File: src/rtl/eth_tx_pkg.sv
// eth_tx_pkg - shared definitions for the Ethernet transmit scheduler slice.
//   * one-hot FSM state encoding (5 bits)
//   * default frame-length width and length/gap limits
//   * width of the Active_Src status output
package eth_tx_pkg;

    localparam int LEN_W_DEF       = 11;    // frame length width in bytes
    localparam int MAX_LEN_DEF     = 1514;  // header + payload, CRC excluded
    localparam int MIN_LEN_DEF     = 60;    // padded minimum frame length
    localparam int IFG_NIBBLES_DEF = 24;    // 96 bit times at 4 bits per MII clock
    localparam int ACT_SRC_W       = 3;     // enough for up to 8 sources

    typedef enum logic [4:0] {
        ST_IDLE  = 5'b00001,
        ST_LOAD  = 5'b00010,
        ST_SEND  = 5'b00100,
        ST_DRAIN = 5'b01000,
        ST_IFG   = 5'b10000
    } sched_state_e;

endpackage

File: src/rtl/eth_tx_scheduler_if.sv
// eth_tx_if - request/data handshake between the frame scheduler and the
// Tx_Eth100_Sync MII transmitter.
//   Transmit_of_Data_RQ         scheduler -> transmitter, frame data pending
//   Data_to_Transmit[7:0]       scheduler -> transmitter, current byte
//   Byte_Readed_Strob           transmitter -> scheduler, byte consumed
//   Eth_Tx_In_Progress          transmitter -> scheduler, frame/CRC on the wire
//   TxClk_Edge_at_System_Clock  transmitter -> scheduler, one pulse per nibble clock
// Modports: master = scheduler side, slave = transmitter side.
interface eth_tx_if;

    logic       Transmit_of_Data_RQ;
    logic [7:0] Data_to_Transmit;
    logic       Byte_Readed_Strob;
    logic       Eth_Tx_In_Progress;
    logic       TxClk_Edge_at_System_Clock;

    modport master (
        output Transmit_of_Data_RQ,
        output Data_to_Transmit,
        input  Byte_Readed_Strob,
        input  Eth_Tx_In_Progress,
        input  TxClk_Edge_at_System_Clock
    );

    modport slave (
        input  Transmit_of_Data_RQ,
        input  Data_to_Transmit,
        output Byte_Readed_Strob,
        output Eth_Tx_In_Progress,
        output TxClk_Edge_at_System_Clock
    );

endinterface

File: src/rtl/rr_arbiter.sv
// rr_arbiter - purely combinational round-robin pick.
//   req[N_SRC]  request vector
//   ptr         index of the source served last (lowest priority)
//   gnt[N_SRC]  one-hot winner, zero when nothing requests
//   idx         binary index of the winner
//   any         at least one request present
// The search starts at ptr+1 and wraps, so the source served last comes last.
module rr_arbiter #(
    parameter int N_SRC = 4,
    parameter int IDX_W = 2
) (
    input  logic [N_SRC-1:0] req,
    input  logic [IDX_W-1:0] ptr,
    output logic [N_SRC-1:0] gnt,
    output logic [IDX_W-1:0] idx,
    output logic             any
);

    always_comb begin
        gnt = '0;
        idx = '0;
        any = 1'b0;
        // First pass: sources above ptr, in ascending order.
        for (int i = 0; i < N_SRC; i++) begin
            if (!any && req[i] && (IDX_W'(i) > ptr)) begin
                any    = 1'b1;
                gnt[i] = 1'b1;
                idx    = IDX_W'(i);
            end
        end
        // Second pass: wrap around to sources at or below ptr.
        for (int i = 0; i < N_SRC; i++) begin
            if (!any && req[i] && (IDX_W'(i) <= ptr)) begin
                any    = 1'b1;
                gnt[i] = 1'b1;
                idx    = IDX_W'(i);
            end
        end
    end

endmodule

File: src/rtl/eth_tx_scheduler.sv
// eth_tx_scheduler - round-robin frame scheduler sharing one MII transmitter
// between N_SRC frame sources, all on System_Clock.
//
// Ports:
//   System_Clock, Reset_n (async, active low)
//   Src_Req[N_SRC]          level request per source, held until Src_Done
//   Src_Len[N_SRC*LEN_W]    frame length per source (bytes, no CRC)
//   Src_Data[N_SRC*8]       current byte per source
//   Src_Grant[N_SRC]        one-hot grant for the whole frame
//   Src_Byte_Strob[N_SRC]   byte consumed (combinational from the transmitter strobe)
//   Src_Done[N_SRC]         frame finished or length rejected
//   Len_Err                 accompanies Src_Done on a rejected length
//   tx                      eth_tx_if.master handshake to the transmitter
//   Sched_Busy              FSM outside IDLE
//   Active_Src              index of the current / last latched source
//
// Build option: TX_SCHED_PAD_EN pads short frames to MIN_LEN with 0x00 bytes
// that are not strobed back to the source.
module eth_tx_scheduler
    import eth_tx_pkg::*;
#(
    parameter int N_SRC       = 4,
    parameter int LEN_W       = LEN_W_DEF,
    parameter int MAX_LEN     = MAX_LEN_DEF,
    parameter int MIN_LEN     = MIN_LEN_DEF,
    parameter int IFG_NIBBLES = IFG_NIBBLES_DEF
) (
    input  logic                   System_Clock,
    input  logic                   Reset_n,
    input  logic [N_SRC-1:0]       Src_Req,
    input  logic [N_SRC*LEN_W-1:0] Src_Len,
    input  logic [N_SRC*8-1:0]     Src_Data,
    output logic [N_SRC-1:0]       Src_Grant,
    output logic [N_SRC-1:0]       Src_Byte_Strob,
    output logic [N_SRC-1:0]       Src_Done,
    output logic                   Len_Err,
    eth_tx_if.master               tx,
    output logic                   Sched_Busy,
    output logic [ACT_SRC_W-1:0]   Active_Src
);

    localparam int IDX_W = (N_SRC > 1) ? $clog2(N_SRC) : 1;
    localparam int GAP_W = $clog2(IFG_NIBBLES + 1);
    localparam logic [LEN_W-1:0] MAX_LEN_V = LEN_W'(MAX_LEN);
    localparam logic [GAP_W-1:0] IFG_V     = GAP_W'(IFG_NIBBLES);

    logic [N_SRC-1:0][LEN_W-1:0] len_v;
    logic [N_SRC-1:0][7:0]       data_v;

    assign len_v  = Src_Len;
    assign data_v = Src_Data;

    sched_state_e     state, state_nx;
    logic [IDX_W-1:0] idx, rr_ptr, arb_idx;
    logic [N_SRC-1:0] arb_gnt, grant_oh;
    logic             arb_any;
    logic [LEN_W-1:0] len_lat, remaining, eff_len;
    logic [GAP_W-1:0] gap_cnt;
    logic             tx_busy_q;
    logic             len_bad;
    logic             byte_take;  // transmitter strobe accepted this cycle
    logic             src_byte;   // current byte comes from the source (not padding)

    rr_arbiter #(.N_SRC(N_SRC), .IDX_W(IDX_W)) u_arb (
        .req (Src_Req),
        .ptr (rr_ptr),
        .gnt (arb_gnt),
        .idx (arb_idx),
        .any (arb_any)
    );

    assign len_bad   = (len_lat == '0) || (len_lat > MAX_LEN_V);
    // remaining != 0 keeps a late strobe from wrapping the counter.
    assign byte_take = (state == ST_SEND) && tx.Byte_Readed_Strob && (remaining != '0);

`ifdef TX_SCHED_PAD_EN
    localparam logic [LEN_W-1:0] MIN_LEN_V = LEN_W'(MIN_LEN);
    logic [LEN_W-1:0] src_left;  // source bytes still owed before padding starts

    assign eff_len  = (len_lat < MIN_LEN_V) ? MIN_LEN_V : len_lat;
    assign src_byte = (src_left != '0);

    always_ff @(posedge System_Clock or negedge Reset_n) begin
        if (!Reset_n) begin
            src_left <= '0;
        end else if (state == ST_LOAD) begin
            src_left <= len_lat;
        end else if (byte_take && src_byte) begin
            src_left <= src_left - LEN_W'(1);
        end
    end
`else
    // MIN_LEN only matters when padding is compiled in.
    logic unused_min_len;
    assign unused_min_len = ^MIN_LEN;
    assign eff_len        = len_lat;
    assign src_byte       = 1'b1;
`endif

    // State register
    always_ff @(posedge System_Clock or negedge Reset_n) begin
        if (!Reset_n) state <= ST_IDLE;
        else          state <= state_nx;
    end

    // Next-state logic
    always_comb begin
        state_nx = state;
        case (state)
            ST_IDLE:  if (arb_any) state_nx = ST_LOAD;
            ST_LOAD:  state_nx = len_bad ? ST_IDLE : ST_SEND;
            ST_SEND:  if (byte_take && (remaining == LEN_W'(1))) state_nx = ST_DRAIN;
            ST_DRAIN: if (!tx_busy_q) state_nx = ST_IFG;
            ST_IFG:   if (gap_cnt >= IFG_V) state_nx = ST_IDLE;
            default:  state_nx = ST_IDLE;
        endcase
    end

    // Output logic; everything decodes from registered state so reset
    // forces all outputs low at once.
    always_comb begin
        Src_Grant              = '0;
        Src_Byte_Strob         = '0;
        Src_Done               = '0;
        Len_Err                = 1'b0;
        tx.Transmit_of_Data_RQ = 1'b0;
        tx.Data_to_Transmit    = 8'h00;
        case (state)
            ST_LOAD: begin
                if (len_bad) begin
                    Src_Done = grant_oh;
                    Len_Err  = 1'b1;
                end
            end
            ST_SEND: begin
                Src_Grant              = grant_oh;
                tx.Transmit_of_Data_RQ = 1'b1;
                tx.Data_to_Transmit    = src_byte ? data_v[idx] : 8'h00;
                if (byte_take && src_byte) Src_Byte_Strob = grant_oh;
            end
            ST_DRAIN: begin
                Src_Grant = grant_oh;
                if (!tx_busy_q) Src_Done = grant_oh;
            end
            default: ;
        endcase
    end

    assign Sched_Busy = (state != ST_IDLE);
    assign Active_Src = ACT_SRC_W'(idx);

    // Datapath: latched request, byte countdown, gap counter, rr pointer.
    always_ff @(posedge System_Clock or negedge Reset_n) begin
        if (!Reset_n) begin
            idx       <= '0;
            grant_oh  <= '0;
            rr_ptr    <= IDX_W'(N_SRC - 1);  // source 0 wins first
            len_lat   <= '0;
            remaining <= '0;
            gap_cnt   <= '0;
            tx_busy_q <= 1'b0;
        end else begin
            tx_busy_q <= tx.Eth_Tx_In_Progress;
            case (state)
                ST_IDLE: begin
                    if (arb_any) begin
                        idx      <= arb_idx;
                        grant_oh <= arb_gnt;
                        len_lat  <= len_v[arb_idx];
                    end
                end
                ST_LOAD: begin
                    if (len_bad) rr_ptr    <= idx;
                    else         remaining <= eff_len;
                end
                ST_SEND: begin
                    if (byte_take) remaining <= remaining - LEN_W'(1);
                end
                ST_DRAIN: begin
                    if (!tx_busy_q) begin
                        rr_ptr  <= idx;
                        gap_cnt <= '0;
                    end
                end
                ST_IFG: begin
                    if (tx.TxClk_Edge_at_System_Clock && (gap_cnt < IFG_V))
                        gap_cnt <= gap_cnt + GAP_W'(1);
                end
                default: ;
            endcase
        end
    end

endmodule

File: src/flat_wrapper.sv
// flat-port wrapper written by rule: the top's interface ports become plain ports
module eth_tx_scheduler_flat import eth_tx_pkg::*;
#(
    parameter int N_SRC       = 4,
    parameter int LEN_W       = LEN_W_DEF,
    parameter int MAX_LEN     = MAX_LEN_DEF,
    parameter int MIN_LEN     = MIN_LEN_DEF,
    parameter int IFG_NIBBLES = IFG_NIBBLES_DEF
)
  (System_Clock, Reset_n, Src_Req, Src_Len, Src_Data, Src_Grant, Src_Byte_Strob, Src_Done, Len_Err, Sched_Busy, Active_Src, tx_Transmit_of_Data_RQ, tx_Data_to_Transmit, tx_Byte_Readed_Strob, tx_Eth_Tx_In_Progress, tx_TxClk_Edge_at_System_Clock);
  eth_tx_if tx_i ();
  input  logic System_Clock;
  input  logic Reset_n;
  input  logic [N_SRC-1:0] Src_Req;
  input  logic [N_SRC*LEN_W-1:0] Src_Len;
  input  logic [N_SRC*8-1:0] Src_Data;
  output logic [N_SRC-1:0] Src_Grant;
  output logic [N_SRC-1:0] Src_Byte_Strob;
  output logic [N_SRC-1:0] Src_Done;
  output logic Len_Err;
  output logic Sched_Busy;
  output logic [ACT_SRC_W-1:0] Active_Src;
  output wire logic [$bits(tx_i.Transmit_of_Data_RQ)-1:0] tx_Transmit_of_Data_RQ;
  output wire logic [$bits(tx_i.Data_to_Transmit)-1:0] tx_Data_to_Transmit;
  input wire logic [$bits(tx_i.Byte_Readed_Strob)-1:0] tx_Byte_Readed_Strob;
  input wire logic [$bits(tx_i.Eth_Tx_In_Progress)-1:0] tx_Eth_Tx_In_Progress;
  input wire logic [$bits(tx_i.TxClk_Edge_at_System_Clock)-1:0] tx_TxClk_Edge_at_System_Clock;
  assign tx_Transmit_of_Data_RQ = tx_i.Transmit_of_Data_RQ;
  assign tx_Data_to_Transmit = tx_i.Data_to_Transmit;
  assign tx_i.Byte_Readed_Strob = tx_Byte_Readed_Strob;
  assign tx_i.Eth_Tx_In_Progress = tx_Eth_Tx_In_Progress;
  assign tx_i.TxClk_Edge_at_System_Clock = tx_TxClk_Edge_at_System_Clock;
  eth_tx_scheduler #(.N_SRC(N_SRC), .LEN_W(LEN_W), .MAX_LEN(MAX_LEN), .MIN_LEN(MIN_LEN), .IFG_NIBBLES(IFG_NIBBLES)) u_core (.System_Clock(System_Clock), .Reset_n(Reset_n), .Src_Req(Src_Req), .Src_Len(Src_Len), .Src_Data(Src_Data), .Src_Grant(Src_Grant), .Src_Byte_Strob(Src_Byte_Strob), .Src_Done(Src_Done), .Len_Err(Len_Err), .tx(tx_i), .Sched_Busy(Sched_Busy), .Active_Src(Active_Src));
endmodule
File: config.mk
export PLATFORM = ihp-sg13g2
export DESIGN_NAME = eth_tx_scheduler_flat
export DESIGN_NICKNAME = d
export VERILOG_FILES = /design/src/rtl/eth_tx_pkg.sv /design/src/rtl/eth_tx_scheduler_if.sv /design/src/rtl/rr_arbiter.sv /design/src/rtl/eth_tx_scheduler.sv /design/src/flat_wrapper.sv
export SDC_FILE = /design/constraint.sdc
export NUM_CORES = 1
export LEC_CHECK = 0
export CORE_ASPECT_RATIO = 2
export CORE_MARGIN = 25
export CORE_UTILIZATION = 25
export CTS_CLUSTER_SIZE = 7
export DETAILED_ROUTE_END_ITERATION = 8
export DONT_BUFFER_PORTS = 1
export PLACE_DENSITY_LB_ADDON = 0.15
export SLEW_MARGIN = 25
export SYNTH_ARGS = -nofsm -noshare
export SYNTH_HDL_FRONTEND = slang
export SYNTH_SLANG_ARGS = --single-unit
File: constraint.sdc
create_clock -name System_Clock -period 1.85 [get_ports System_Clock]
set_clock_uncertainty 0.2 [all_clocks]
set_input_delay 0.185 -clock System_Clock [delete_from_list [all_inputs] [get_ports System_Clock]]
set_output_delay 0.185 -clock System_Clock [all_outputs]
set_load 0.005 [all_outputs]
==> flow_metrics.py, run 1 <==
metrics = {
    "die": {
        "rows": 53,
        "start_util_pct": 25.57,
        "die_h_um": 253.7,
        "die_x_um": 151.9,
        "num_io_pins": 111,
        "die_area_um2": 38530,
        "core_um2": 20290,
        "taps": 0,
    },
    "routing": {
        "via_per_inst": 6.971,
        "dr.pass1.iters": 4,
        "wl_metal2_mm": 7.319,
        "post_drt_wl_per_cell_um": 41.15,
        "dr_wl_metal4_um": 173,
        "drc": 0,
        "drt_wl_total_mm": 13.95,
        "first_iter_violations": 133,
        "drt.antenna.violating_nets": 0,
        "vias": 2363,
        "wl_metal3_mm": 6.458,
    },
    "final_layout": {
        "n_antenna_cell": 0,
        "multi_input_area_um2": 2811,
        "syn_to_final_growth_pct": 8.464,
        "fillers": 1386,
        "fin_area_um2": 5626,
        "nets": 419,
        "seq_area_um2": 2009,
        "layout-drive-gt1-share_pct": 7.965,
    },
    "yosys": {
        "syn_inst": 301,
        "synth_area_leaders": "dfrbpq_1 (39%), mux4_1 (14%), mux2_1 (6.6%)",
        "yosys.area.top_type_share_pct": 38.72,
        "ys_seq_area_share_pct": 38.72,
        "synth-seq-cells": 41,
        "synthDistinctLibCells": 36,
        "synth_area_um2": 5187,
        "yosysWarningCount": 1,
        "postSynthAreaPerCell_um2": 17.23,
        "synth_largest_area_cell": "dfrbpq_1",
        "syn_nets": 386,
        "synthFlopType": "dfrbpq_1",
    },
    "cts": {
        "cts_tree": "built",
        "clockRootBuffer": "buf_8",
        "clk_latency_ns": 0.18,
        "clockBufferDepth": 2,
        "clk_pin_slew_worst_paths_ns": 0.03,
        "cts_max_level": 3,
        "clock-sinks": 41,
        "cts_buffers": 9,
    },
    "global_routing": {
        "overflow": 0,
        "antenna_found_initial": 0,
        "grtUsageTotal_pct": 4.947,
        "grt_pass1_wl_mm": 20.18,
        "grt_max_degree": 42,
        "grt_pass1_vias": 2396,
    },
    "run": {
        "max-cap-violations": 0,
    },
    "hold_path": {
        "holdCritStartpoint": "tx_Byte_Readed_Strob",
        "hold_path.class": "in2reg",
        "holdPathStages": 3,
        "min_to": "u_core.state[2]",
    },
    "critical_path": {
        "crit_buf_inv": 2,
        "crit_slowest_cell": "nand4_1",
        "rrSetupSlack_ns": 0.16,
        "ff2ff_path_depth": 7,
        "crit_fanout": 5,
        "r2r-end": "u_core.remaining[0]",
        "crit_type": "reg2reg",
        "cp-start-kind": "flop",
        "r2r-start": "u_core.state[0]",
        "cp.depth": 7,
        "worst_ep_required_time_ns": 1.71,
        "critPathMaxStageDelay_ns": 0.29,
        "end_kind": "flop",
        "critical_path_arrival_ns": 1.55,
        "critPathTopFamily": "simple AND/OR/NAND/NOR gates",
        "cp_cell_sequence": "nor2b_2, nand4_1, a221oi_1, buf_1, buf_1, o21ai_1, a21o_1",
        "crit_top_cell": "buf_1",
    },
    "timing": {
        "drv_fanout": 0,
        "tightestPinTransition_ns": 0.3462,
        "finalHoldViolations": 0,
        "min_period_ns": 1.690,
        "rsz0062_at_grt": "no",
        "fin_crit_sh_pct": 91.35,
        "finalSetupTns_ns": 0,
        "setup_viol_count_final": 0,
        "final-max-slew-violation-count": 0,
        "max_slew_margin_pct": 86.19,
        "fmax_mhz": 591.7,
    },
    "power_and_ir_drop": {
        "ir_drop_v": 0.004673,
        "p_leak_nw": 939.9,
        "powerDensity_nw_per_um2": 743.1,
    },
    "placed_design": {
        "place.gp.congestion": 0.6178,
        "dpl-instance-area_um2": 5196,
        "io_buffers": 0,
        "dp_hpwl_mm": 11.32,
    },
    "status": {
        "status": "complete, no violations",
    },
}
-- Yosys cell counts (2+ instances only) --
master	n
nor4_2	2
nand2b_1	9
a221oi_1	4
mux4_1	19
nand4_1	8
a22oi_1	7
o21ai_1	26
and2_1	19
mux2_1	19
a21oi_1	9
or2_1	7
buf_2	3
nor4_1	4
nor2b_1	5
nor2_2	2
a21o_1	5
dfrbpq_1	41
or3_1	3
nand3b_1	4
or4_1	2
buf_1	12
nor2_1	12
nand2_1	14
buf_8	2
nor3_1	12
xor2_1	2
buf_4	2
nand3_1	16
inv_1	24
-- worst reg2reg max path: stages, from the launching register on --
cell,delay (ns)
dfrbpq_1,0.20
nor2b_2,0.14
nand4_1,0.29
a221oi_1,0.18
buf_1,0.17
buf_1,0.18
o21ai_1,0.10
a21o_1,0.11
-- through the flow --
stage	hold WS [ns]	std cells	util [%]	setup WS (ns)	total power, mW
6_report	0.03112	339	27.73	0.1599	4.181
5_1_grt	0.02253	339	27.73	0.04017	4.442
4_1_cts	0.02356	333	27.49	0.007797	4.204
3_5_place_dp	0.01783	309	25.61	0.1728	3.534
3_3_place_gp	0.01765	309	25.61	0.1789	3.521
2_1_floorplan	0.01723	301	-	0.3833	3.214
-- final cells by class --
class	count	area share, %
multi-input cells	215	49.95
repair buffers	42	7.449
clock inverters	7	0.6772
tie cells	1	0.1290
inverters	24	2.322
clock buffers	9	3.773
flip-flops and latches	41	35.70
-- how the worst max path moves through the flow --
stage	from	endpoint	slack, ns
finish	u_core.state[0]	u_core.remaining[0]	0.16
global route	u_core.state[0]	u_core.remaining[2]	0.04
floorplan	u_core.remaining[0]	u_core.remaining[8]	0.38
detailed placement	u_core.state[0]	u_core.remaining[0]	0.17
CTS	Reset_n	u_core.grant_oh[3]	0.008
global placement	u_core.state[0]	u_core.remaining[0]	0.18
-- timing repair --
| item | in CTS | in global routing |
|---|---|---|
| hold endpoints to repair | 48 | 0 |
| endpoints found under the setup margin | 0 | 2 |
| setup buffers | 0 | 0 |
| hold buffers | 8 | 0 |
| gates resized for setup | 0 | 1 |
-- cell usage in the layout (no fill, tap or decap), drive strengths merged, types with 12 or more instances in the layout --
master | Yosys | final
o21ai | 26 | 26
inv | 24 | 31
nand2 | 14 | 14
buf | 20 | 43
and2 | 19 | 19
nor2 | 14 | 14
nor3 | 12 | 12
mux4 | 19 | 19
nand3 | 16 | 16
dfrbpq | 41 | 41
mux2 | 20 | 20
-- sequential cells by signal, indices dropped and copies added (netlist names) --
name,cells
u_core.eff_len,11
u_core.gap_cnt,5
u_core.grant_oh,4
u_core.idx,2
u_core.remaining,11
u_core.rr_ptr,2
u_core.state,5
u_core.tx_busy_q,1
-- where the power goes --
part / total, mW / switching, mW / internal [mW]
clock network: 0.624 / 0.254 / 0.369
registers: 2.01 / 0.284 / 1.72
logic: 1.55 / 0.665 / 0.886
-- cell families after synthesis --
group | after synthesis | share of synthesized area [%]
compound gates | 51 | 9.929
xor+xnor | 2 | 0.5597
buf+inv | 44 | 7.066
flops | 41 | 38.72
mux | 39 | 20.99
other cells | 1 | 0.1399
simple gates | 123 | 22.60
-- metal layers --
metal   share of wire (%)  GRT usage, %  vias up
Metal2                 52         12.63     1103
Metal5                  0             0        -
Metal4                1.2             0        0
Metal1                  -             -     1214
Metal3                 46         7.696       46
Power figures use the tool's default switching activity.
==> run 2, diff against run 1 <==
==> constraint.sdc (replaced) <==
create_clock -name System_Clock -period 1.83 [get_ports System_Clock]
set_clock_uncertainty 0.2 [all_clocks]
set_input_delay 0.183 -clock System_Clock [delete_from_list [all_inputs] [get_ports System_Clock]]
set_output_delay 0.183 -clock System_Clock [all_outputs]
set_load 0.005 [all_outputs]
==> flow_metrics.py, run 2 (synthesized netlist as in run 1, its figures left out) <==
metrics = {
    "cts": {
        "clockRootBuffer": "buf_8",
        "post-cts-setup-buffers": 0,
        "cts_max_level": 3,
        "cts_buffers": 9,
        "clk_pin_slew_worst_paths_ns": 0.03,
        "cts_tree": "built",
        "clock-sinks": 41,
        "clk_latency_ns": 0.18,
        "clockBufferDepth": 2,
    },
    "final_layout": {
        "final_common_cell": "dfrbpq_1",
        "syn_to_final_growth_pct": 7.730,
        "n_antenna_cell": 0,
        "layout-drive-gt1-share_pct": 7.143,
        "final_util_pct": 27.54,
        "nets": 416,
        "instances_no_fill": 336,
        "final_cell_mix": "dfrbpq_1 (41), inv_1 (31), o21ai_1 (26)",
    },
    "die": {
        "num_io_pins": 111,
        "core_um2": 20290,
        "die_x_um": 151.9,
        "die_area_um2": 38530,
        "start_util_pct": 25.57,
        "rows": 53,
        "taps": 0,
        "die_h_um": 253.7,
    },
    "hold_path": {
        "min_to": "u_core.grant_oh[2]",
        "hold_path.class": "in2reg",
        "holdCritStartpoint": "Src_Req[0]",
        "holdPathStages": 4,
    },
    "critical_path": {
        "crit_slowest_cell": "nand4_1",
        "worst_ep_required_time_ns": 1.69,
        "r2r-start": "u_core.state[0]",
        "ff2ff_path_depth": 7,
        "cp-start-kind": "flop",
        "crit_fanout": 5,
        "critPathTopFamily": "compound AO/OA/AOI/OAI gates",
        "startpoint": "u_core.state[0]",
        "critical_path_arrival_ns": 1.56,
        "r2r-end": "u_core.remaining[6]",
        "crit_type": "reg2reg",
        "crit_top_cell": "buf_1",
        "rrSetupSlack_ns": 0.13,
        "crit_buf_inv": 2,
        "cp_cell_sequence": "nor2b_2, nand4_1, a221oi_1, buf_1, buf_1, o21ai_1, a21o_1",
        "end_kind": "flop",
        "critPathMaxStageDelay_ns": 0.26,
    },
    "routing": {
        "first_iter_violations": 142,
        "vias": 2338,
        "dr.pass1.iters": 5,
        "drt.antenna.violating_nets": 0,
        "via_per_inst": 6.958,
        "drc": 0,
        "drt_wl_total_mm": 14.10,
        "post_drt_wl_per_cell_um": 41.97,
    },
    "timing": {
        "finalSetupTns_ns": 0,
        "setup_ws_ns": 0.1303,
        "setup_viol_count_final": 0,
        "fmax_mhz": 588.3,
        "max_slew_margin_pct": 68.20,
        "rsz0062_at_grt": "no",
        "fin_crit_sh_pct": 92.88,
        "tightestPinTransition_ns": 0.7972,
        "min_period_ns": 1.700,
        "drv_fanout": 2,
        "final-max-slew-violation-count": 0,
        "whs_ns": 0.05298,
        "finalHoldViolations": 0,
    },
    "placed_design": {
        "dp_slack_ns": 0.1265,
        "placed_cells": 311,
        "io_buffers": 0,
        "dp_hpwl_mm": 11.60,
        "place.gp.congestion": 0.6132,
    },
    "power_and_ir_drop": {
        "ir_drop_v": 0.004398,
        "powerDensity_nw_per_um2": 753.9,
        "p_leak_nw": 939.7,
    },
    "global_routing": {
        "grt_pass1_vias": 2433,
        "antenna_found_initial": 0,
        "grt_pass1_wl_mm": 20.35,
        "overflow": 0,
        "grt_max_degree": 42,
        "grtUsageTotal_pct": 5.000,
    },
    "status": {
        "status": "finished, violations left",
        "violations": "max-fanout violations",
    },
    "run": {
        "max-cap-violations": 0,
    },
}
run 2: power by group:
group / switching, mW / internal [mW]
Combinational: 0.681 / 0.875
Sequential: 0.280 / 1.74
Clock: 0.261 / 0.373
run 2: timing repair:
item / 4_1_cts / 5_1_grt
resized for setup: 0 / 1
setup endpoints to repair: 0 / 3
hold buffers: 7 / 2
hold endpoints to repair: 48 / 26
run 2: how the worst max path moves through the flow:
stage	endpoint	slack [ns]	cells past startpoint
detailed placement	u_core.remaining[6]	0.13	7
global route	u_core.remaining[6]	0.03	7
floorplan	u_core.remaining[8]	0.36	8
finish	u_core.remaining[6]	0.13	7
global placement	u_core.remaining[6]	0.13	7
CTS	Src_Done[1]	0.07	5
run 2: per-layer routing:
layer   up-vias  GRT usage (%)  share of wire (%)  wire length (um)
Metal1     1205              -                  -                 -
Metal2     1098          12.73                 52              7361
Metal5        -              0                  0                 0
Metal3       35          7.723                 45              6384
Metal4        0         0.1047                2.5               356
run 2: cell type report:
cell class                      count  area (um^2)
Inverter                           24        130.6
Clock inverter                      7        38.10
Clock buffer                        9        212.3
Tie cell                            1        7.258
Sequential cell                    41         2009
Fill cell                        1393        14700
Timing Repair Buffer               39        381.0
Multi-Input combinational cell    215         2811
run 2: metrics by stage:
stage	power, mW	instance area, um^2
2_1_floorplan	3.249	5187
3_3_place_gp	3.557	5186
3_5_place_dp	3.566	5186
4_1_cts	4.234	5550
5_1_grt	4.483	5588
6_report	4.213	5588
run 2: worst register-to-register path, stage by stage (launching register included):
cell      delay (ns)
dfrbpq_1        0.21
nor2b_2         0.14
nand4_1         0.26
a221oi_1        0.19
buf_1           0.19
buf_1           0.17
o21ai_1         0.11
a21o_1          0.12
==> run 3, diff against run 2 <==
--- a/config.mk
+++ b/config.mk
@@ -8,7 +8,6 @@
 export CORE_ASPECT_RATIO = 2
 export CORE_MARGIN = 25
 export CORE_UTILIZATION = 25
-export CTS_CLUSTER_SIZE = 7
 export DETAILED_ROUTE_END_ITERATION = 8
 export DONT_BUFFER_PORTS = 1
 export PLACE_DENSITY_LB_ADDON = 0.15
==> constraint.sdc (replaced) <==
create_clock -name System_Clock -period 1.83 [get_ports System_Clock]
set_clock_uncertainty 0.2 [all_clocks]
set_input_delay 0.0915 -clock System_Clock [delete_from_list [all_inputs] [get_ports System_Clock]]
set_output_delay 0.0915 -clock System_Clock [all_outputs]
set_load 0.005 [all_outputs]
==> flow_metrics.py, run 3 (synthesized netlist as in run 1, its figures left out) <==
metrics = {
    "critical_path": {
        "crit_slowest_cell": "dlygate4sd3_1",
        "critPathTopFamily": "simple AND/OR/NAND/NOR gates",
        "crit_fanout": 8,
        "worst_ep_required_time_ns": 1.70,
        "crit_buf_inv": 2,
        "cp_cell_sequence": "dlygate4sd3_1, nor2b_1, nand3b_1, nand4_1, buf_8, mux4_1, mux2_1",
        "crit_type": "in2reg",
        "critPathMaxStageDelay_ns": 0.40,
        "end_kind": "flop",
        "critical_path_arrival_ns": 1.56,
        "cp-start-kind": "primary input",
    },
    "final_layout": {
        "final_cell_mix": "dlygate4sd3_1 (54), dfrbpq_1 (41), inv_1 (31), buf_1 (31), o21ai_1 (26)",
        "nets": 469,
        "multi_input_area_um2": 2805,
        "n_antenna_cell": 0,
        "seq_area_um2": 2009,
        "final_common_cell": "dlygate4sd3_1",
        "fillers": 1338,
        "syn_to_final_growth_pct": 23.68,
        "layout-drive-gt1-share_pct": 6.170,
    },
    "routing": {
        "vias": 2546,
        "post_drt_wl_per_cell_um": 37.85,
        "first_iter_violations": 157,
        "via_per_inst": 6.545,
        "drc": 0,
        "drt.antenna.violating_nets": 0,
        "dr.pass1.iters": 6,
        "drt_wl_total_mm": 14.72,
    },
    "timing": {
        "finalHoldViolations": 0,
        "fmax_mhz": 591.4,
        "rsz0062_at_grt": "no",
        "final-max-slew-violation-count": 0,
        "setup_viol_count_final": 0,
        "tightestPinTransition_ns": 0.5878,
        "max_slew_margin_pct": 76.56,
        "min_period_ns": 1.691,
        "drv_fanout": 0,
        "fin_crit_sh_pct": 92.41,
        "setup_ws_ns": 0.1390,
        "finalSetupTns_ns": 0,
    },
    "placed_design": {
        "dp_slack_ns": 0.1642,
        "io_buffers": 0,
        "dp_hpwl_mm": 11.50,
        "place.gp.congestion": 0.6080,
    },
    "cts": {
        "clockRootBuffer": "buf_8",
        "clk_pin_slew_worst_paths_ns": 0.03,
        "clk_latency_ns": 0.18,
        "post-cts-setup-buffers": 0,
        "cts_buffers": 9,
        "cts_tree": "built",
        "cts_max_level": 3,
        "clock-sinks": 41,
        "clockBufferDepth": 2,
    },
    "global_routing": {
        "grt_pass1_vias": 2543,
        "grt_pass1_wl_mm": 21.00,
        "overflow": 0,
        "antenna_found_initial": 0,
        "grtUsageTotal_pct": 5.145,
        "grt_max_degree": 42,
    },
    "power_and_ir_drop": {
        "netSwitchingPower_mw": 1.237,
        "clock_power_share_pct": 14.7,
        "internal_power_mw": 3.104,
        "ir_drop_v": 0.006327,
        "p_seq_share_pct": 46.4,
        "p_leak_nw": 907.0,
        "switching_share_pct": 28.48,
        "combPwrFrac_pct": 38.9,
        "powerDensity_nw_per_um2": 676.7,
    },
    "die": {
        "num_io_pins": 111,
        "rows": 53,
        "die_area_um2": 38530,
        "die_x_um": 151.9,
        "taps": 0,
        "core_um2": 20290,
        "start_util_pct": 25.57,
        "die_h_um": 253.7,
    },
    "run": {
        "max-cap-violations": 0,
    },
    "status": {
        "status": "complete, no violations",
    },
    "hold_path": {
        "hold_path.class": "in2reg",
    },
}
## run 3: final timing paths
check | start | endpoint | slack (ns) | cells past startpoint
min in group asynchronous | Reset_n | u_core.remaining[5] | 0.37 | 2
max in group asynchronous | Reset_n | u_core.remaining[10] | 0.43 | 4
min reg2reg | u_core.state[0] | u_core.state[3] | 0.11 | 2
max | Src_Req[3] | u_core.eff_len[3] | 0.14 | 7
max reg2reg | u_core.state[0] | u_core.remaining[0] | 0.16 | 7
min | Src_Req[0] | u_core.idx[1] | 0.02 | 4
## run 3: stage by stage
step / instance area (um^2) / power (mW) / instances / hold WS (ns) / utilization [%]
6_report: 6416 / 4.341 / 389 / 0.01642 / 31.62
5_1_grt: 6416 / 4.602 / 389 / 0.01807 / 31.62
4_1_cts: 6349 / 4.362 / 381 / 0.003685 / 31.29
3_5_place_dp: 5233 / 3.616 / 312 / -0.07578 / 25.79
3_3_place_gp: 5233 / 3.607 / 312 / -0.07581 / 25.79
2_1_floorplan: 5187 / 3.249 / 301 / -0.07627 / -
## run 3: power groups by stage
stage,clock [mW],combinational [mW],sequential [mW]
6_report,0.636,1.69,2.02
3_3_place_gp,0,1.57,2.04
3_5_place_dp,0,1.58,2.04
5_1_grt,0.688,1.84,2.07
2_1_floorplan,0,1.34,1.91
4_1_cts,0.646,1.69,2.03
## run 3: final cells by class
cell class	instances	area share (%)
clock buffer	9	3.309
clock inverter	7	0.5939
inverter	24	2.036
multi-input combinational	215	43.72
sequential	41	31.31
tie	1	0.1131
timing repair buffer	92	18.92
## run 3: routing by layer
layer | routed length [um] | vias up | global-route usage (%)
Metal1 | - | 1314 | -
Metal2 | 8124 | 1192 | 13.77
Metal3 | 6450 | 40 | 7.517
Metal4 | 148 | 0 | 0
Metal5 | 0 | - | 0
## run 3: worst min-delay path, delay by kind of cell
kind	cells	cell delay, ns
compound gates	1	0.04
simple gates	3	0.22
## run 3: timing repair
action / CTS / global route
endpoints found under the setup margin: 0 / 3
hold buffers: 53 / 1
hold endpoints to repair: 63 / 1
resized for setup: 0 / 0
